==> config.mk <==
export PLATFORM = asap7
export DESIGN_NAME = hub75_scan
export DESIGN_NICKNAME = d
export VERILOG_FILES = /design/src/rtl/hub75_scan.sv
export SDC_FILE = /design/constraint.sdc
export NUM_CORES = 1
export LEC_CHECK = 0
export BUFFER_PORTS_ARGS = -buffer_cell BUFx2_ASAP7_75t_R
export CAP_MARGIN = 20
export CELL_PAD_IN_SITES_DETAIL_PLACEMENT = 0
export CELL_PAD_IN_SITES_GLOBAL_PLACEMENT = 1
export CORE_MARGIN = 0.75
export CORE_UTILIZATION = 41
export CORNER = WC
export DETAILED_ROUTE_END_ITERATION = 8
export GPL_TIMING_DRIVEN = 1
export PLACE_DENSITY_LB_ADDON = 0.1
export SLEW_MARGIN = 5
export SYNTH_ARGS = -nofsm -noshare
export SYNTH_HDL_FRONTEND = slang
export SYNTH_SLANG_ARGS = --single-unit
==> constraint.sdc <==
# times in ps, capacitances in fF
create_clock -name clk_in -period 440 [get_ports clk_in]
set_clock_uncertainty 10 [all_clocks]
set_input_delay 22 -clock clk_in [delete_from_list [all_inputs] [get_ports clk_in]]
set_output_delay 22 -clock clk_in [all_outputs]
set_load 5 [all_outputs]
==> src/rtl/hub75_scan.sv <==
// Framebuffer reader driving a 64x64 1/32-scan HUB75 panel, one row pair per pass.
// Latency: pixel pair reaches R/G/B one cycle after its bottom read; row pair = 4*COLS+2+DISPLAY_CYCLES cycles.
// Backpressure: none; free-running scan, read port is assumed to always answer one cycle later.
module hub75_scan #(
    parameter int COLS           = 64,
    parameter int ROWS           = 64,
    parameter int DISPLAY_CYCLES = 256
) (
    input  logic        clk_in,
    input  logic        reset,
    output logic        rd_en,
    output logic [11:0] rd_addr,
    input  logic [2:0]  rd_data,
    output logic        A,
    output logic        B,
    output logic        C,
    output logic        D,
    output logic        E,
    output logic        R1,
    output logic        G1,
    output logic        B1,
    output logic        R2,
    output logic        G2,
    output logic        B2,
    output logic        CLK,
    output logic        LAT,
    output logic        OE,
    output logic        frame_done
);

    localparam int              HALF      = ROWS / 2;
    localparam int              CW        = $clog2(DISPLAY_CYCLES + 1);
    localparam logic [4:0]      LAST_ROW  = 5'(HALF - 1);
    localparam logic [5:0]      LAST_COL  = 6'(COLS - 1);
    localparam logic [5:0]      HALF_Y    = 6'(HALF);
    localparam logic [CW-1:0]   DISP_LOAD = CW'(DISPLAY_CYCLES);

    typedef enum logic [2:0] {
        RD_TOP,
        RD_BOT,
        CLK_LO,
        CLK_HI,
        BLANK,
        LATCH,
        DISPLAY
    } state_t;

    state_t          state;
    state_t          state_next;
    logic            run;
    logic [4:0]      row;
    logic [4:0]      row_addr;
    logic [5:0]      col;
    logic [CW-1:0]   disp_cnt;
    logic [2:0]      hold;
    logic [5:0]      rgb_q;
    logic [5:0]      rgb;
    logic            disp_last;

    assign disp_last = (state == DISPLAY) && (disp_cnt == CW'(1));

    // run gates the very first read so rd_en stays low while reset is held
    always_ff @(posedge clk_in or posedge reset) begin
        if (reset) begin
            state <= RD_TOP;
            run   <= 1'b0;
        end else begin
            state <= state_next;
            run   <= 1'b1;
        end
    end

    always_comb begin
        state_next = state;
        rd_en      = 1'b0;
        rd_addr    = {1'b0, row, col};
        CLK        = 1'b0;
        LAT        = 1'b0;
        OE         = 1'b1;
        frame_done = 1'b0;
        rgb        = rgb_q;
        case (state)
            RD_TOP: begin
                rd_en = run;
                if (run) state_next = RD_BOT;
            end
            RD_BOT: begin
                rd_en      = 1'b1;
                rd_addr    = {{1'b0, row} + HALF_Y, col};
                state_next = CLK_LO;
            end
            CLK_LO: begin
                // bottom pixel only exists on rd_data this cycle, so present it directly
                rgb        = {hold, rd_data};
                state_next = CLK_HI;
            end
            CLK_HI: begin
                CLK        = 1'b1;
                state_next = (col == LAST_COL) ? BLANK : RD_TOP;
            end
            BLANK: state_next = LATCH;
            LATCH: begin
                LAT        = 1'b1;
                state_next = DISPLAY;
            end
            DISPLAY: begin
                OE = 1'b0;
                if (disp_last) begin
                    state_next = RD_TOP;
                    frame_done = (row == LAST_ROW);
                end
            end
            default: state_next = RD_TOP;
        endcase
    end

    always_ff @(posedge clk_in or posedge reset) begin
        if (reset) begin
            row      <= '0;
            col      <= '0;
            row_addr <= '0;
            disp_cnt <= '0;
            hold     <= '0;
            rgb_q    <= '0;
        end else begin
            case (state)
                RD_BOT: hold  <= rd_data;
                CLK_LO: rgb_q <= {hold, rd_data};
                CLK_HI: if (col != LAST_COL) col <= col + 6'd1;
                LATCH: begin
                    row_addr <= row;
                    disp_cnt <= DISP_LOAD;
                end
                DISPLAY: begin
                    if (disp_last) begin
                        col <= '0;
                        row <= (row == LAST_ROW) ? 5'd0 : row + 5'd1;
                    end else begin
                        disp_cnt <= disp_cnt - CW'(1);
                    end
                end
                default: ;
            endcase
        end
    end

    assign {R1, G1, B1, R2, G2, B2} = rgb;
    assign {E, D, C, B, A}          = row_addr;

endmodule

==> results of run 1 <==
## synth_stat cells
master / count
AO22x1: 1
AND2x2: 6
XOR2x2: 1
XNOR2x1: 2
INVx1: 32
NAND3x1: 1
OR5x1: 3
AND3x4: 1
AO21x1: 13
AND5x1: 1
AND3x1: 8
AOI21x1: 6
AND4x1: 4
NOR3x1: 1
OR2x2: 1
INVx2: 1
OA211x2: 2
OR4x1: 3
NOR2x1: 5
INVx3: 2
AOI22x1: 3
OR3x1: 9
OAI21x1: 5
TIEHIx1: 1
OA21x2: 14
NAND2x1: 17
BUFx2: 10
XNOR2x2: 2
DFFASRHQNx1: 38
AO221x1: 1
OAI22x1: 3
## cell type report
type                            instances  area (um2)
Fill cell                             396        30.4
Sequential cell                        38        14.4
Multi-Input combinational cell        113        11.8
Timing Repair Buffer                   64        4.84
Tap cell                               60        1.75
Tie cell                               39        1.71
Inverter                               35        1.63
Clock buffer                            8       0.816
## per-stage QoR
stage | std cells | setup WS, ps | utilization, %
finish | 357 | -17.6 | 54.9
global route | 357 | -34.6 | 54.9
CTS | 357 | -22.1 | 54.8
detailed placement | 337 | 23.3 | 52.1
global placement | 337 | 25.1 | 52.1
floorplan | 235 | 1.29 | -
## where the power goes
group	internal, mW	switching (mW)	total, mW
clock network	0.0242	0.0252	0.0494
logic	0.0620	0.0913	0.154
registers	0.0877	0.00985	0.0977
total	0.174	0.126	0.301
## worst max-delay path by stage
stage	startpoint	to	cells after the start
2_1_floorplan	state[1]$_DFFE_PP0P_	row[2]$_DFFE_PP0P_	6
3_3_place_gp	state[1]$_DFFE_PP0P_	col[4]$_DFFE_PP0P_	6
3_5_place_dp	state[1]$_DFFE_PP0P_	col[4]$_DFFE_PP0P_	6
4_1_cts	state[1]$_DFFE_PP0P_	frame_done	7
5_1_grt	state[1]$_DFFE_PP0P_	frame_done	7
6_report	state[0]$_DFFE_PP0P_	G2	5
## timing repair
action,in CTS,in global routing
resized for setup,7,2
hold endpoints to repair,44,0
pin swaps,3,1
hold buffers,7,0
setup buffers,5,0
setup endpoints to repair,9,12
## tightest hold or removal path, stage by stage
cell and delay, ps:
BUFx2 23, BUFx2 27, INVx2 92
## registers in the layout, summed over array words and instances, names as in the netlist
signal	flops
col	6
disp_cnt	9
hold	3
rgb_q	6
row	5
row_addr	5
run	1
state	3
## per-layer routing
layer	up-vias	routed length, um
M2	1169	213
M1	806	-
M6	0	0
M4	22	30
M5	0	16
M7	-	0
M3	71	248
## cells by family (layout without fill, tap and decap cells)
family | count (synthesis) | count (layout)
compound gates | 48 | 48
buf+inv | 45 | 107
simple gates | 60 | 60
xor+xnor | 5 | 5
flops | 38 | 38
other cells | 1 | 39
==> metrics.txt, run 1 <==
Final Hold Vio Count=0; M2 Use GR=15.5%; Max clock buf depth=2; DRC viols=0; Clock transition at path regs=between 50 and 60 ps; area share of and/or/nand/nor cells after synthesis=20.1%; Post-Syn Area per Cell=0.145 um2; I/O Buffers=32; warnings from Yosys=1; Antenna diodes=0; CTS tree=built; Max Clock Freq=2190 MHz; largest family of logic cells by synthesized area=simple AND/OR/NAND/NOR gates; Max-Cap Viols=0; CTS sink count=38; num ports=33; GR M4 Demand/Resource=2.46%; outcome=complete, but fails checks; Post-layout nets=301; layout cell share with drive strength beyond 1=35.4%; Final Critical Period=roughly 460 ps; gr usage total=6.87%; Clock Tree Root=BUFx2; area delta synth->final=29.3%; Arrival @ worst endpoint=between 400 and 500 ps; total grt overflow=0; Final ANT Viol Nets=0; mapped cell area=28.6 um2; Post-DP HPWL=365 um; Worst R2R Start=state[1]$_DFFE_PP0P_; Pwr per Cell Area=8140 mW/mm2; Worst slew margin=roughly a fifth; Final period util=104%; Placed Area=35.1 um2; 1st-iter DRT viols=31; RR Endpoint=row[2]$_DFFE_PP0P_; cells along the critical path=BUFx2 -> AND3x1 -> NOR2x1 -> AO21x1 -> BUFx2; RSZ-0062 raised after global routing=true; Final Cell Area=37.0 um2; core region area=67.4 um2; post-synthesis cell type count=31; Starting Density=42.4%; largest net degree at the start of global routing=39; drt first pass iters=2; area leader, netlist=DFFASRHQNx1; Setup CP Type=register to primary output; row cnt=30; drt total wl=508 um; Slew @ Worst Pin=259 ps; startpoint type of the worst setup path=register; TritonCTS Buffers=5; Worst EP required=408 ps; Routed wire per std cell=1.42 um; Setup crit end kind=primary output; post-route setup slack=-17.6 ps; compound-gate portion of the synthesized area=18.3%; commonest non-fill, non-tap cell in the layout=BUFx2; vias per cell=5.79; Hold Path Class=input port to asynchronous set/reset pin; CP most frequent cell=BUFx2; number of global-route vias before repair=1,963; post-synthesis xor/xnor area fraction=2.91%; most frequent cells in the layout=BUFx2, TIEHIx1, DFFASRHQNx1, INVx1, NAND2x1; Clk Latency, worst-skew pair=78 ps; Worst R2R Setup Slack=6 ps; vias after detailed routing=around 2,100; WHS=11.7 ps; CP top delay family=simple AND/OR/NAND/NOR gates; Setup-failing EPs final=8; Synth Instances=197; DIE AREA=about 97 um2; WP buf/inv=2; VDD IR max=2.22 mV; final slew viol count=0; first-pass GRT wire length=a little under 900 um; top cells by area, synth=DFFASRHQNx1, NAND2x1, OA21x2, INVx1, AO21x1; top-area cell type share of the netlist area=50.4%; slowest CP cell=DFFASRHQNx1; CP Max Fanout=8; M3 Use GR=13.5%; Final Power=0.301 mW; max incr delay on CP=roughly 100 ps; Die Width=roughly 9.8 um; post-synthesis adder-cell area fraction=0%; failing checks=setup timing; GPL Wtd Cong=~0.53; H-tree levels=2; Leak=420 nW; busiest metal layer after global routing=M2; FF+latch count, synth=38; setup_tns=-117 ps; R2R cell count=7; share of the yosys chip area belonging to registers=50.4%; die height=9.85 um
Power figures use the tool's default switching activity.
==> run 2, diff against run 1 <==
--- a/config.mk
+++ b/config.mk
@@ -7,14 +7,14 @@
 export LEC_CHECK = 0
 export BUFFER_PORTS_ARGS = -buffer_cell BUFx2_ASAP7_75t_R
 export CAP_MARGIN = 20
-export CELL_PAD_IN_SITES_DETAIL_PLACEMENT = 0
+export CELL_PAD_IN_SITES_DETAIL_PLACEMENT = 1
 export CELL_PAD_IN_SITES_GLOBAL_PLACEMENT = 1
 export CORE_MARGIN = 0.75
 export CORE_UTILIZATION = 41
 export CORNER = WC
 export DETAILED_ROUTE_END_ITERATION = 8
 export GPL_TIMING_DRIVEN = 1
-export PLACE_DENSITY_LB_ADDON = 0.1
+export PLACE_DENSITY_LB_ADDON = 0.15
 export SLEW_MARGIN = 5
 export SYNTH_ARGS = -nofsm -noshare
 export SYNTH_HDL_FRONTEND = slang
==> metrics.txt, run 2 (synthesized netlist as in run 1, its figures left out) <==
vias per cell=approximately 5.7; total grt overflow=0; Final Hold Vio Count=0; Leak=about 420 nW; GPL Wtd Cong=0.512; Routed wire per std cell=between 1 and 1.5 um; Arrival @ worst endpoint=434 ps; Antenna diodes=0; most frequent cells in the layout=BUFx2, TIEHIx1, DFFASRHQNx1, INVx1, NAND2x1; placed cells=338; Hold Path Class=input port to register; Filler Cell Count=512; Starting Density=a little over two fifths; Clk Latency, worst-skew pair=78 ps; final slew viol count=0; Post-Place Worst Slack=between 20 and 25 ps; post-route setup slack=-26.0 ps; Setup crit end kind=primary output; wire length on M2=around 230 um; Slew @ Worst Pin=between 200 and 300 ps; Clock transition at path regs=51 ps; TritonCTS Buffers=5; largest net degree at the start of global routing=39; H-tree levels=2; Reg area=14.4 um2; Worst EP required=408 ps; outcome=complete, but fails checks; Final ANT Viol Nets=0; max reg flops=9; Final Power=0.305 mW; failing checks=setup timing; Max-Cap Viols=0; final std cells w/o fill=360; commonest non-fill, non-tap cell in the layout=BUFx2; drt total wl=533 um; Final Critical Period=466 ps; Setup CP Type=register to primary output; vias after detailed routing=around 2,100; row cnt=30; Clock Tree Root=BUFx2; Setup-failing EPs final=8; Post-DP HPWL=386 um; Final period util=106%; Pwr per Cell Area=8200 mW/mm2; RSZ-0062 raised after global routing=true; I/O Buffers=32; Max clock buf depth=2; num ports=33; CTS sink count=38; DIE AREA=roughly 97 um2; Die Width=around 10 um; Max Clock Freq=2150 MHz; layout cell share with drive strength beyond 1=~37%; VDD IR max=2.10 mV; multi-input logic area=approximately 12 um2; Largest Register=disp_cnt; CP Max Fanout=4; drt first pass iters=2; CTS tree=built; number of global-route vias before repair=2,008; DRC viols=0; Post-layout nets=305; area delta synth->final=30.2%; die height=a little under 10 um; DR WL M3=269 um; Worst slew margin=21.1%; first-pass GRT wire length=between 800 and 900 um; biggest regs=disp_cnt: 9 flops, col: 6 flops, rgb_q: 6 flops; 1st-iter DRT viols=29; startpoint type of the worst setup path=register; core region area=67.4 um2; gr usage total=between 7 and 8%; M4 wire length=22 um
-- run 2: metal layers --
metal | share of wire [%] | track usage [%] | vias up
M1 | - | - | 813
M2 | 42 | 16.0 | 1161
M3 | 50 | 14.2 | 68
M4 | 4.1 | 1.62 | 26
M5 | 3.2 | 2.57 | 0
M6 | 0 | 0 | 0
M7 | 0 | 0 | -
-- run 2: path summary, 6_finish.rpt --
kind / start / end / slack (ps) / cells past startpoint
worst max-delay path: state[1]$_DFFE_PP0P_ / frame_done / -26 / 7
worst min-delay path: rd_data[2] / hold[2]$_DFFE_PP0P_ / 14 / 4
worst min register to register: rgb_q[4]$_DFF_PP0_ / rgb_q[4]$_DFF_PP0_ / 69 / 1
worst max register to register: state[1]$_DFFE_PP0P_ / row[2]$_DFFE_PP0P_ / -2 / 7
max in group asynchronous: reset / state[1]$_DFFE_PP0P_ / 342 / 3
min in group asynchronous: reset / row_addr[0]$_DFFE_PP0P_ / 15 / 3
-- run 2: repair_timing --
item / CTS / global route
cloned: 0 / 0
endpoints found under the setup margin: 9 / 11
hold buffers: 7 / 0
pin swaps: 2 / 4
endpoints found under the hold margin: 44 / 0
gates resized for setup: 8 / 2
setup buffers: 5 / 3
-- run 2: critical path, stage by stage, from the launching register on --
cell and delay (ps):
DFFASRHQNx1 113, INVx3 24, AND3x4 42, INVx3 11, OR4x2 70, OR3x1 48
INVx1 15, BUFx3 34
-- run 2: layout make-up --
type	count	share of cell area [%]
sequential	38	38.7
tap	60	4.70
timing repair buffer	68	13.7
clock buffer	7	2.08
inverter	35	4.39
tie	39	4.59
multi-input combinational	113	31.8
-- run 2: metrics by stage --
| stage | setup TNS, ps | cell area, um2 | hold slack [ps] | util [%] |
|---|---|---|---|---|
| after floorplan | 0 | 30.2 | 26.8 | - |
| after global placement | 0 | 35.2 | 54.5 | 52.2 |
| after detailed placement | 0 | 35.2 | 55.2 | 52.2 |
| after CTS | -161 | 36.9 | 10.4 | 54.8 |
| after global routing | -295 | 37.2 | 8.26 | 55.2 |
| final | -129 | 37.2 | 14.0 | 55.2 |
-- run 2: where the power goes --
| group | internal (mW) | switching, mW |
|---|---|---|
| Sequential | 0.0877 | 0.0100 |
| Combinational | 0.0648 | 0.0929 |
| Clock | 0.0240 | 0.0251 |
==> run 3, diff against run 2 <==
--- a/config.mk
+++ b/config.mk
@@ -9,11 +9,13 @@
 export CAP_MARGIN = 20
 export CELL_PAD_IN_SITES_DETAIL_PLACEMENT = 1
 export CELL_PAD_IN_SITES_GLOBAL_PLACEMENT = 1
+export CORE_ASPECT_RATIO = 1.25
 export CORE_MARGIN = 0.75
 export CORE_UTILIZATION = 41
 export CORNER = WC
 export DETAILED_ROUTE_END_ITERATION = 8
 export GPL_TIMING_DRIVEN = 1
+export MAX_ROUTING_LAYER = M5
 export PLACE_DENSITY_LB_ADDON = 0.15
 export SLEW_MARGIN = 5
 export SYNTH_ARGS = -nofsm -noshare
==> metrics.txt, run 3 (synthesized netlist as in run 1, its figures left out) <==
outcome=complete, but fails checks; failing checks=setup timing; core region area=68.4 um2; TritonCTS Buffers=5; Slew @ Worst Pin=254 ps; most frequent cells in the layout=BUFx2, TIEHIx1, DFFASRHQNx1, INVx1, NAND2x1; highest metal used=M5; VDD IR max=1.77 mV; die height=~11 um; gr usage total=9.78%; multi-input logic area=11.8 um2; Leak=between 400 and 500 nW; Worst EP required=408 ps; Final ANT Viol Nets=0; CP Max Fanout=4; Clk Latency, worst-skew pair=79 ps; Post-DP HPWL=~420 um; post-route setup slack=-27.5 ps; Die Width=8.97 um; Post-layout nets=303; RSZ-0062 raised after global routing=true; Final period util=106%; final slew viol count=0; DRC viols=0; Final Critical Period=approximately 470 ps; Max-Cap Viols=0; largest net degree at the start of global routing=39; drt total wl=569 um; Hold Path Class=input port to asynchronous set/reset pin; Setup crit end kind=primary output; Worst slew margin=20.7%; Max clock buf depth=2; Setup CP Type=register to primary output; final std cells w/o fill=366; layout cell share with drive strength beyond 1=35.9%; WHS=15.7 ps; Reg area=14.4 um2; Clock transition at path regs=56 ps; CTS tree=built; Post-Place Worst Slack=25.8 ps; 1st-iter DRT viols=25; H-tree levels=2; Final Cell Area=37.4 um2; biggest regs=disp_cnt: 9 flops, col: 6 flops, rgb_q: 6 flops; Arrival @ worst endpoint=435 ps; Setup-failing EPs final=10; post-layout util=54.7%; num ports=33; area delta synth->final=30.9%; DIE AREA=97.1 um2; placed cells=347; Max Clock Freq=2140 MHz; Filler Cell Count=488; number of global-route vias before repair=2,076; commonest non-fill, non-tap cell in the layout=BUFx2; M4 wire length=29 um; CTS sink count=38; Starting Density=41.8%; startpoint type of the worst setup path=register; total grt overflow=0; Placed Area=35.5 um2; Final Hold Vio Count=0; DR WL M3=~310 um; wire length on M2=208 um; Pwr per Cell Area=8050 mW/mm2; Routed wire per std cell=1.55 um; Clock Tree Root=BUFx2; GPL Wtd Cong=roughly 0.55; Largest Register=disp_cnt; vias per cell=5.64; first-pass GRT wire length=938 um; row cnt=34; setup_tns=-164 ps; vias after detailed routing=2,066; Final Power=0.301 mW; Antenna diodes=0; drt first pass iters=3; I/O Buffers=32; max reg flops=9
## run 3: changes by cell type in the layout (fill, tap and decap cells not counted)
cell | before | now
OR3x2 | 2 | 1
BUFx6f | 1 | 2
BUFx2 | 68 | 64
OR3x1 | 7 | 8
BUFx3 | 4 | 3
BUFx4f | 0 | 2
## run 3: area by class of cell
class                           count  share of cell area, %
Sequential cell                    38                   38.5
Clock buffer                        7                   2.07
Tap cell                           68                   5.30
Tie cell                           39                   4.56
Timing Repair Buffer               66                   13.6
Inverter                           35                   4.36
Multi-Input combinational cell    113                   31.6
## run 3: worst paths after layout
path                       cells after the start                 start                      end  slack [ps]
max                                            7  state[1]$_DFFE_PP0P_               frame_done         -27
min                                            3                 reset  row_addr[4]$_DFFE_PP0P_          16
max reg2reg                                    8  state[1]$_DFFE_PP0P_       row[2]$_DFFE_PP0P_         -15
min reg2reg                                    1    rgb_q[4]$_DFF_PP0_       rgb_q[4]$_DFF_PP0_          69
max in group asynchronous                      3                 reset       rgb_q[2]$_DFF_PP0_         342
min in group clk_in                            4            rd_data[1]      hold[1]$_DFFE_PP0P_          16
## run 3: repair_timing
action                                  CTS  global route
hold buffers                              7             0
cloned                                    0             0
gates resized for setup                   8             6
hold endpoints to repair                 44             0
endpoints found under the setup margin    9            11
setup buffers                             2             3
pin swaps                                 2             4
## run 3: critical path, cell delays in order (launching register included)
cell and delay, ps:
DFFASRHQNx1 114, INVx3 25, AND3x4 42, INVx3 11, OR4x2 70, OR3x1 48
INVx1 14, BUFx3 34
## run 3: where the power goes
part           switching (mW)  internal, mW
registers              0.0102        0.0878
clock network          0.0249        0.0240
logic                  0.0925        0.0612
## run 3: per-layer routing
metal | vias to the layer above | global-route usage, %
M2 | 1173 | 14.7
M5 | 0 | 2.49
M4 | 21 | 2.16
M7 | - | -
M6 | 0 | -
M1 | 807 | -
M3 | 65 | 16.8
